## src/rtl/bullet_launcher.sv

```systemverilog
`default_nettype none
// ============================================================================
//  Module      : bullet_launcher
//  Description : Fire-interface initiator for a pool of bullet FSMs. It emits
//                periodic fan-shaped volleys from a movable origin, picking
//                the lowest idle bullet for each shot and driving the shared
//                launch bus together with a one-hot fire pulse.
//  Revision    : 1.0 - initial release
// ============================================================================
module bullet_launcher #(
  parameter int N_BULLETS   = 8,
  parameter int PERIOD      = 25,
  parameter int BURST_LEN   = 5,
  parameter int PAT_LEN     = 5,
  parameter int VX_16X      = 32,
  parameter int VY_STEP_16X = 8
) (
  input  logic                        clk_100Hz,
  input  logic                        rst,
  input  logic                        enable,
  input  logic [9:0]                  x_origin,
  input  logic [8:0]                  y_origin,
  input  logic [N_BULLETS-1:0]        bullet_state,
  output logic [N_BULLETS-1:0]        fire,
  output logic [9:0]                  x_dout,
  output logic [8:0]                  y_dout,
  output logic [7:0]                  vx_dout_16x,
  output logic signed [12:0]          vy_dout_16x,
  output logic [15:0]                 shots_fired,
  output logic [7:0]                  shots_dropped,
  output logic                        busy
);

  localparam int CNT_W    = (PERIOD > 1)    ? $clog2(PERIOD)    : 1;
  localparam int SHOT_W   = (BURST_LEN > 1) ? $clog2(BURST_LEN) : 1;
  localparam int PAT_W    = (PAT_LEN > 1)   ? $clog2(PAT_LEN)   : 1;
  localparam int PAT_HALF = (PAT_LEN - 1) / 2;

  localparam logic [CNT_W-1:0]  CNT_RELOAD = CNT_W'(PERIOD - 1);
  localparam logic [SHOT_W-1:0] SHOT_LAST  = SHOT_W'(BURST_LEN - 1);
  localparam logic [PAT_W-1:0]  PAT_LAST   = PAT_W'(PAT_LEN - 1);

  typedef enum logic [1:0] {
    IDLE  = 2'd0,
    COUNT = 2'd1,
    BURST = 2'd2
  } state_t;

  state_t                 state_q, state_d;
  logic [CNT_W-1:0]       cnt_q, cnt_d;
  logic [SHOT_W-1:0]      shot_cnt_q, shot_cnt_d;
  logic [PAT_W-1:0]       pat_idx_q, pat_idx_d;
  logic [N_BULLETS-1:0]   fire_q, fire_d;
  logic [9:0]             x_q, x_d;
  logic [8:0]             y_q, y_d;
  logic [7:0]             vx_q, vx_d;
  logic signed [12:0]     vy_q, vy_d;
  logic [15:0]            fired_q, fired_d;
  logic [7:0]             dropped_q, dropped_d;
  logic                   busy_q, busy_d;

  logic [N_BULLETS-1:0]   eligible;
  logic [N_BULLETS-1:0]   lowest_eligible;
  logic signed [12:0]     vy_slot;
  logic signed [12:0]     vy_calc;

  // Idle-bullet selection and fan-slot velocity for the current shot.
  // A bullet pulsed last cycle still reads idle, so the live fire mask
  // excludes it until its state bit catches up.
  always_comb begin
    eligible        = ~bullet_state & ~fire_q;
    lowest_eligible = eligible & (~eligible + N_BULLETS'(1));
    vy_slot         = $signed(13'(pat_idx_q)) - $signed(13'(PAT_HALF));
    vy_calc         = vy_slot * $signed(13'(VY_STEP_16X));
  end

  // Next-state and output logic; enable low forces IDLE with no shot.
  always_comb begin
    state_d    = state_q;
    cnt_d      = cnt_q;
    shot_cnt_d = shot_cnt_q;
    pat_idx_d  = pat_idx_q;
    fire_d     = '0;
    x_d        = x_q;
    y_d        = y_q;
    vx_d       = vx_q;
    vy_d       = vy_q;
    fired_d    = fired_q;
    dropped_d  = dropped_q;

    if (!enable) begin
      state_d = IDLE;
    end else begin
      case (state_q)
        IDLE: begin
          state_d = COUNT;
          cnt_d   = CNT_RELOAD;
        end
        COUNT: begin
          if (cnt_q == '0) begin
            state_d    = BURST;
            shot_cnt_d = '0;
          end else begin
            cnt_d = cnt_q - CNT_W'(1);
          end
        end
        BURST: begin
          if (|eligible) begin
            fire_d  = lowest_eligible;
            x_d     = x_origin;
            y_d     = y_origin;
            vx_d    = 8'(VX_16X);
            vy_d    = vy_calc;
            fired_d = fired_q + 16'd1;
          end else if (dropped_q != 8'hFF) begin
            dropped_d = dropped_q + 8'd1;
          end
          pat_idx_d  = (pat_idx_q == PAT_LAST) ? '0 : pat_idx_q + PAT_W'(1);
          shot_cnt_d = shot_cnt_q + SHOT_W'(1);
          if (shot_cnt_q == SHOT_LAST) begin
            state_d = COUNT;
            cnt_d   = CNT_RELOAD;
          end
        end
        default: state_d = IDLE;
      endcase
    end

    busy_d = (state_d != IDLE);
  end

  // State and output registers with synchronous reset.
  always_ff @(posedge clk_100Hz) begin
    if (rst) begin
      state_q    <= IDLE;
      cnt_q      <= '0;
      shot_cnt_q <= '0;
      pat_idx_q  <= '0;
      fire_q     <= '0;
      x_q        <= '0;
      y_q        <= '0;
      vx_q       <= '0;
      vy_q       <= '0;
      fired_q    <= '0;
      dropped_q  <= '0;
      busy_q     <= 1'b0;
    end else begin
      state_q    <= state_d;
      cnt_q      <= cnt_d;
      shot_cnt_q <= shot_cnt_d;
      pat_idx_q  <= pat_idx_d;
      fire_q     <= fire_d;
      x_q        <= x_d;
      y_q        <= y_d;
      vx_q       <= vx_d;
      vy_q       <= vy_d;
      fired_q    <= fired_d;
      dropped_q  <= dropped_d;
      busy_q     <= busy_d;
    end
  end

  assign fire          = fire_q;
  assign x_dout        = x_q;
  assign y_dout        = y_q;
  assign vx_dout_16x   = vx_q;
  assign vy_dout_16x   = vy_q;
  assign shots_fired   = fired_q;
  assign shots_dropped = dropped_q;
  assign busy          = busy_q;

endmodule
`default_nettype wire

```

## config.mk

```make
export PLATFORM = asap7
export DESIGN_NAME = bullet_launcher
export DESIGN_NICKNAME = d
export VERILOG_FILES = /design/src/rtl/bullet_launcher.sv
export SDC_FILE = /design/constraint.sdc
export NUM_CORES = 1
export LEC_CHECK = 0
export BUFFER_PORTS_ARGS = -buffer_cell BUFx4_ASAP7_75t_R
export CORE_ASPECT_RATIO = 0.6
export CORE_MARGIN = 0.5
export CORE_UTILIZATION = 29
export CORNER = TC
export DETAILED_ROUTE_END_ITERATION = 7
export PLACE_DENSITY_LB_ADDON = 0.2
export SLEW_MARGIN = 20
export SYNTH_ARGS = -nofsm -noshare
export SYNTH_HDL_FRONTEND = slang
export SYNTH_SLANG_ARGS = --single-unit
```

## constraint.sdc

```tcl
# times in ps, capacitances in fF
create_clock -name clk_100Hz -period 750 [get_ports clk_100Hz]
set_clock_uncertainty 20 [all_clocks]
set_input_delay 150 -clock clk_100Hz [delete_from_list [all_inputs] [get_ports clk_100Hz]]
set_output_delay 150 -clock clk_100Hz [all_outputs]
set_load 5 [all_outputs]
```

## After elaboration in Yosys (flattened, before gate mapping)

Index checks and enable logic that the tools add are counted.

| storage, ports and cells | value |
|---|---|
| register bits | 76 |
| latch bits | 0 |
| bits in writable memories | 0 |
| memory bits (read-only) | 0 |
| input port bits | 30 |
| output and inout bits | 73 |
| logic and storage cells | 57 |
| memories | 0 |

| operators by class | value |
|---|---|
| $add $sub $neg | 7 |
| $mul | 0 |
| divide/modulo/power cells | 0 |
| $lt $le $gt $ge | 0 |
| eq/ne operators | 8 |
| shift operators | 0 |
| mux-type cells | 10 |
| bitwise gates (word level) | 8 |
| reductions and logical operators | 12 |

Operators with widths:

| cell | number |
|---|---|
| $not 8->8 | 3 |
| $add 16x1->16 const B | 1 |
| $add 8x1->8 const B | 2 |
| $and 8x8->8 | 2 |
| $pmux 5 s3 | 1 |
| $mux 5 | 2 |
| $ne 8x8->1 const B | 1 |
| $reduce_and 4->1 | 2 |
| $reduce_or 8->1 | 1 |
| $add 3x1->3 const B | 2 |
| $eq 3x3->1 const B | 2 |
| $mux 2 | 3 |
| $mux 3 | 2 |
| $ne 2x2->1 const B | 3 |
| $pmux 2 s3 | 1 |
| $pmux 3 s2 | 1 |
| $reduce_and 3->1 | 2 |
| $logic_not 5->1 | 1 |
| $sub 5x1->5 const B | 1 |
| $reduce_bool 2->1 | 2 |
| $reduce_or 4->1 | 1 |
| $sub 3x2->4 const B | 1 |
| $not 1->1 | 3 |
| $reduce_bool 3->1 | 1 |
| other kinds (4) | 4 |

## Depth between registers and ports, before layout

Gate-level depths: netlist of run 1.

| depth | value |
|---|---|
| depth after elaboration | 5 |
| mapped depth | 7 |
| gate-level depth less buffers | 6 |

## Worst setup path before layout of run 1

No wires, ideal clock.

| timing | value |
|---|---|
| path type | in2reg |
| from | in bullet_state[1] |
| to | reg fire_q[6] (netlist: fire[6]) |
| library setup time | 20.9 ps |
| arrival time | 344.7 ps |
| data required time | 709.1 ps |
| path slack | 364.4 ps |
| cell stages on the path | 6 |
| path buffers | 0 |
| cell sequence | INVx1 AO22x1 OR4x1 AND2x2 AND5x1 AND5x1 |

| on the way | value |
|---|---|
| longest elaborated chain between the ends | 5 |
| elaborated cells on any way between the ends | 8 |
| classes of those cells | add/sub: 1; bitwise: 5; reduce/logical: 2 |

RTL lines:

| item | RTL line | RTL |
|---|---|---|
| start, declared | 23 | `input logic [N_BULLETS-1:0] bullet_state,` |
| $not 8->8 * | 71 | `eligible = ~bullet_state & ~fire_q;` |
| $and 8x8->8 * | 71 |  |
| $not 8->8 / $reduce_or 8->1 (equally long branches) | 72, 108 |  |
| $add 8x1->8 / $not 1->1 (equally long branches) | -- |  |
| $and 8x8->8 / $reduce_or 4->1 (equally long branches) | -- |  |
| end signal, assigned | 152 | `fire_q <= fire_d;` |
| end, declared | 53 | `logic [N_BULLETS-1:0] fire_q, fire_d;` |

Every way passes the cells marked *; elsewhere a longest branch is shown, timed or not.
A chain may end at the register's enable or synchronous reset.

## Final worst setup path of run 1

| timing | value |
|---|---|
| from | in enable |
| to | reg fired_q[15] (netlist: shots_fired[15]) |

| on the way | value |
|---|---|
| longest elaborated chain between the ends | 1 |

RTL lines:

| item | RTL line | RTL |
|---|---|---|
| start, declared | 20 | `input logic enable,` |
| $reduce_and 3->1 (no source line) | -- |  |
| end signal, assigned | 157 | `fired_q <= fired_d;` |
| end, declared | 58 | `logic [15:0] fired_q, fired_d;` |

No other way between the ends.

==> flow_summary.yaml, run 1 <==
die:
  die-area_um2: 193
  die_w_um: 17.6
  rows: 36
  dieHeight_um: 11.0
  start_util: 0.298
  io_pins: 103
  core_area_um2: 161
yosys:
  synthDistinctLibCells: 34
  ys.warnings.count: 1
  netlist_instances: 392
  ys_seq_elements: 70
  seq_area_frac_synth: 0.426
  syn-cell-area_um2: 47.9
  post_synth.cell_area_avg_um2: 0.122
power:
  leakage_nw: 62.5
  vdd_drop_max_uv: 1110
  internal_power_mw: 0.161
  seqPwrFrac: 0.541
  switching_share: 0.233
  power_mw: 0.210
  p_switching_mw: 0.0489
  p_comb_frac: 0.096
  p_clk_frac: 0.364
  powerDensity_nw_per_um2: 3550
cells_and_area:
  drive_above_1_share: 0.371
  num-fill-cells: 800
  fin_nets: 502
  fin_area_um2: 59.0
  final_common_cell: "BUFx4"
  area_growth_pct: 23.3
  num_antenna_cells: 0
  layout.cells.non_filler: 546
  final_cell_mix: "BUFx4 (101), INVx1 (82), DFFHQNx1 (70)"
routing:
  remaining_drc_errors: 0
  first_pass_iters: 3
  wl_m2_um: 482
  dr_total_vias: 3650
  viasPerCell: 6.68
  wl_m4_um: 102
  dr.first_iter.drc_count: 89
  highest_layer: "M5"
  wl_m3_um: 385
  drt_wl_total_um: 1000
  post_drt_wl_per_cell_um: 1.84
  ant_nets: 0
placed_design:
  port_buffers: 92
  place_congestion: 0.512
  dpl.cell_count: 533
  dp_hpwl_um: 720
  postPlaceCellArea_um2: 57.4
clock_tree:
  cts_root_buf: "BUFx4"
  cts_buffers: 9
  cts_htree_levels: 3
  clkTransAtPathRegs_ps: 21
  cts_setup_buffers: 0
  cts_tree: "done"
  cts_resized: 0
  cts_sinks: 70
  hold_buffers: 0
  clk_latency_ps: 62
  clockBufferDepth: 2
timing:
  post-route-period-util: 0.581
  worstMarginPinSlew_ps: 223
  whs_ps: 38.4
  fin_crit_ps: 436
  setup_viol: 0
  slew_headroom: 0.304
  rsz0062_at_grt: "false"
  finalHoldViolations: 0
  setup_tns_ps: 0
  slew_viol_final: 0
  fmax_mhz: 2290
worst_setup_path:
  startpoint_type: "primary input"
  worstPathArrival_ps: 471
  critPathKind: "primary input to flop"
  crit_fanout: 31
  cp-end-kind: "flop"
  required_ps: 785
flow_run:
  maxCapViolCount: 0
run_status:
  outcome: "finished, final reports clean"
global_route:
  globalRouteOverflowTotal: 0
  grt_pass1_wl_um: 1570
  grt_max_degree: 59
  track_usage: 0.0636
  grt_pass1_vias: 3256
min_path:
  hold_class: "flop to flop"
## power groups by stage
stage	registers, mW	clock network, mW	logic, mW
3_3_place_gp	0.118	0	0.0200
3_5_place_dp	0.118	0	0.0200
2_1_floorplan	0.118	0	0.0146
6_report	0.113	0.0763	0.0200
5_1_grt	0.113	0.0812	0.0210
4_1_cts	0.113	0.0775	0.0201
## registers in the layout, summed over array words and instances (netlist names)
name,cells
shots_fired,16
fire,8
x_dout,10
vx_dout_16x,1
busy,1
vy_dout_16x,4
shots_dropped,8
shot_cnt_q,3
state_q,2
pat_idx_q,3
y_dout,9
cnt_q,5
## logic make-up after synthesis
group                  share of synthesized area
AO/OA/AOI/OAI                              0.160
XOR/XNOR                                  0.0378
flip-flops                                 0.426
buffers and inverters                      0.125
other                                   0.000914
AND/OR/NAND/NOR                            0.251
## synth_stat cells (all sizes together)
cell / number / area [um^2]
XNOR2: 10 / 1.65
INV: 83 / 3.63
OR3: 36 / 3.15
OR2: 1 / 0.0875
AO32: 1 / 0.117
OR5: 2 / 0.233
AOI21: 4 / 0.467
OR4: 11 / 1.14
BUF: 32 / 2.35
AO22: 3 / 0.394
AO221: 2 / 0.292
AO21: 13 / 1.14
OA222: 1 / 0.175
OA211: 27 / 3.15
AND5: 6 / 0.875
NOR2: 2 / 0.175
OAI21: 8 / 0.933
TIELO: 1 / 0.0437
OA21: 5 / 0.510
DFFHQN: 70 / 20.4
AND3: 24 / 2.11
AO33: 1 / 0.146
AND2: 23 / 2.13
AND4: 6 / 0.612
NAND2: 17 / 1.49
AOI22: 1 / 0.146
XOR2: 1 / 0.160
AO222: 1 / 0.175
## final timing paths
| path | depth (start not counted) | start | endpoint | slack, ps |
|---|---|---|---|---|
| max | 7 | enable | shots_fired[15]$_SDFFE_PP0P_ | 314 |
| max reg2reg | 6 | state_q[0]$_SDFF_PP0_ | shots_fired[15]$_SDFFE_PP0P_ | 331 |
| min | 1 | shots_dropped[7]$_SDFFE_PP0P_ | shots_dropped[7]$_SDFFE_PP0P_ | 38 |
| min reg2reg | 1 | shots_dropped[7]$_SDFFE_PP0P_ | shots_dropped[7]$_SDFFE_PP0P_ | 38 |
## area by class of cell
| type | instances | area (um^2) | share of cell area |
|---|---|---|---|
| Sequential cell | 70 | 20.4 | 0.346 |
| Inverter | 83 | 3.65 | 0.0617 |
| Tap cell | 72 | 2.10 | 0.0356 |
| Multi-Input combinational cell | 206 | 21.4 | 0.363 |
| Clock buffer | 13 | 1.60 | 0.0272 |
| Timing Repair Buffer | 92 | 9.39 | 0.159 |
| Tie cell | 10 | 0.437 | 0.00741 |
## per-stage QoR
stage           util  setup slack [ps]
5_1_grt        0.368               308
4_1_cts        0.368               318
3_3_place_gp   0.358               250
3_5_place_dp   0.358               247
6_report       0.368               314
2_1_floorplan      -               364
## layer usage
layer,up-vias,global-route usage
M3,249,0.0977
M6,0,0
M5,0,0.0211
M2,1913,0.170
M4,51,0.0280
M1,1437,-
M7,-,0
## worst max-delay path: stages
cell and delay (ps):
BUFx4 23, INVx1 9, OR3x1 94, OR4x2 79, OR5x1 59, XNOR2x1 26
AND2x4 19
No activity file was read; power rests on OpenSTA's default activity.
==> inputs of run 2 (changes only) <==
ABC_AREA = 1   (was default)
clock period = 380 ps   (was 750 ps; I/O delays follow)
==> run 2 against run 1 <==
Register-to-register slack got worse by 250 ps. Critical path depth increased by 1. Via count is 8.2% higher. Global-route usage about the same. Largest power group unchanged.
==> flow_summary.yaml, run 2 <==
worst_setup_path:
  startpoint_type: "flop"
  crit_fanout: 18
  worstPathArrival_ps: 329
  cp-end-kind: "flop"
  reg2regPathDepth: 8
  required_ps: 406
  critPathKind: "flop to flop"
timing:
  setup_viol: 0
  fin_ws_ps: 76.8
  rsz0062_at_grt: "false"
  slew_headroom: 0.282
  post-route-period-util: 0.798
  worstMarginPinSlew_ps: 230
  fin_crit_ps: 303
  setup_tns_ps: 0
  slew_viol_final: 0
  finalHoldViolations: 0
  fmax_mhz: 3300
die:
  rows: 40
  io_pins: 103
  start_util: 0.295
  dieHeight_um: 11.9
  die_w_um: 19.2
  die-area_um2: 229
  core_area_um2: 196
routing:
  wl_m3_um: 458
  first_pass_iters: 6
  viasPerCell: 6.04
  ant_nets: 0
  dr_total_vias: 3948
  wl_m4_um: 96
  dr.first_iter.drc_count: 79
  remaining_drc_errors: 0
  post_drt_wl_per_cell_um: 1.70
  drt_wl_total_um: 1110
  wl_m2_um: 512
cells_and_area:
  fin_nets: 599
  area_growth_pct: 20.6
  final_cell_mix: "BUFx4 (101), NAND2x1 (82), INVx1 (74)"
  final_common_cell: "BUFx4"
  utilization: 0.356
  drive_above_1_share: 0.282
  num_antenna_cells: 0
  largest_register_ffs: 16
placed_design:
  dp_hpwl_um: 845
  port_buffers: 92
  place_congestion: 0.522
  pre_cts_ws_ps: 47.2
yosys:
  post_synth.cell_area_avg_um2: 0.119
  syn-cell-area_um2: 57.8
  seq_area_frac_synth: 0.353
  ys_async_sr_fraction: 0
  ys.warnings.count: 1
  post-synth-top-area-cell: "DFFHQNx1"
  post-synth-top-count-cell: "NAND2x1"
  netlist_instances: 484
  synth.top_cells.by_area: "DFFHQNx1 (35%), NAND2x1 (12%), AOI21x1 (11%)"
  synth_top_area_frac: 0.353
  ys_top_cells_by_count: "NAND2x1 (82), INVx1 (75), DFFHQNx1 (70)"
  ys_seq_elements: 70
  synthDistinctLibCells: 28
  synthFlopType: "DFFHQNx1"
clock_tree:
  hold_buffers: 0
  cts_root_buf: "BUFx4"
  cts_htree_levels: 3
  cts_resized: 0
  cts_tree: "done"
  cts_sinks: 70
  cts_buffers: 9
  clk_latency_ps: 63
  clockBufferDepth: 2
  cts_setup_buffers: 0
  clkTransAtPathRegs_ps: 23
global_route:
  grt_max_degree: 50
  track_usage: 0.0636
  globalRouteOverflowTotal: 0
  grt_pass1_wl_um: 1820
  grt_pass1_vias: 3878
power:
  powerDensity_nw_per_um2: 6390
  leakage_nw: 68.1
  vdd_drop_max_uv: 1540
  power_mw: 0.445
flow_run:
  maxCapViolCount: 0
min_path:
  hold_class: "primary input to flop"
  holdPathStages: 2
run_status:
  outcome: "finished, final reports clean"
run 2: changes by cell type after synthesis, moves of 8 or more:
cell     delta
INVx2       +8
XOR2x2      +9
INVx1       -8
NAND3x1    +10
NAND2x1    +65
OAI21x1    +16
AOI21x1    +49
OR4x1      -10
NOR2x1     +54
OR3x1      -33
OA211x2    -24
AND3x1     -15
run 2: path summary, 6_finish.rpt:
kind | start | endpoint | slack (ps)
setup / recovery | state_q[0]$_SDFF_PP0_ | x_dout[2]$_SDFFE_PP0P_ | 77
hold / removal | enable | state_q[1]$_SDFF_PP0_ | 16
hold reg to reg | shots_dropped[7]$_SDFFE_PP0P_ | shots_dropped[7]$_SDFFE_PP0P_ | 34
setup reg to reg | state_q[0]$_SDFF_PP0_ | x_dout[2]$_SDFFE_PP0P_ | 77
run 2: through the flow:
stage / cell area, um^2 / hold slack (ps) / cells
floorplan: 58.2 / 32.2 / 493
global placement: 67.7 / 33.6 / 638
finish: 69.7 / 16.4 / 654
global route: 69.7 / 11.0 / 654
CTS: 69.7 / 13.2 / 654
detailed placement: 67.7 / 34.0 / 638
run 2: routing by layer:
layer / GRT usage / vias up / share of wire
M1: - / 1640 / -
M2: 0.154 / 2057 / 0.46
M3: 0.109 / 179 / 0.41
M4: 0.0306 / 72 / 0.086
M5: 0.0193 / 0 / 0.038
M6: 0 / 0 / 0
M7: 0 / - / 0
run 2: worst max-delay path, cell delays in order, from the launching register on:
cell and delay [ps]:
DFFHQNx1 69, NAND2x2 27, NOR2x2 25, INVx2 27
AOI21x1 23, INVx2 12, BUFx3 44, NAND2x1 19
AOI21x1 15
run 2: power breakdown:
part | total [mW] | switching [mW] | internal, mW
Sequential | 0.223 | 0.00238 | 0.221
Combinational | 0.0519 | 0.0311 | 0.0207
Clock | 0.170 | 0.0773 | 0.0924
run 2: layout make-up:
| type | instances | area [um^2] |
|---|---|---|
| Timing Repair Buffer | 98 | 9.97 |
| Tie cell | 10 | 0.437 |
| Multi-Input combinational cell | 297 | 30.8 |
| Inverter | 83 | 3.76 |
| Clock inverter | 1 | 0.0729 |
| Clock buffer | 15 | 1.88 |
| Sequential cell | 70 | 20.4 |
| Fill cell | 967 | 126 |
| Tap cell | 80 | 2.33 |
run 2: cell families (layout without fill, tap and decap cells):
logic type | count (synthesis) | after routing | share of synthesized area
buffers and inverters | 116 | 197 | 0.113
DFF | 70 | 70 | 0.353
and+or+nand+nor | 190 | 190 | 0.314
xor gates and xnor gates | 10 | 10 | 0.0277
AOI/OAI and AO/OA | 97 | 97 | 0.191
other | 1 | 10 | 0.000757
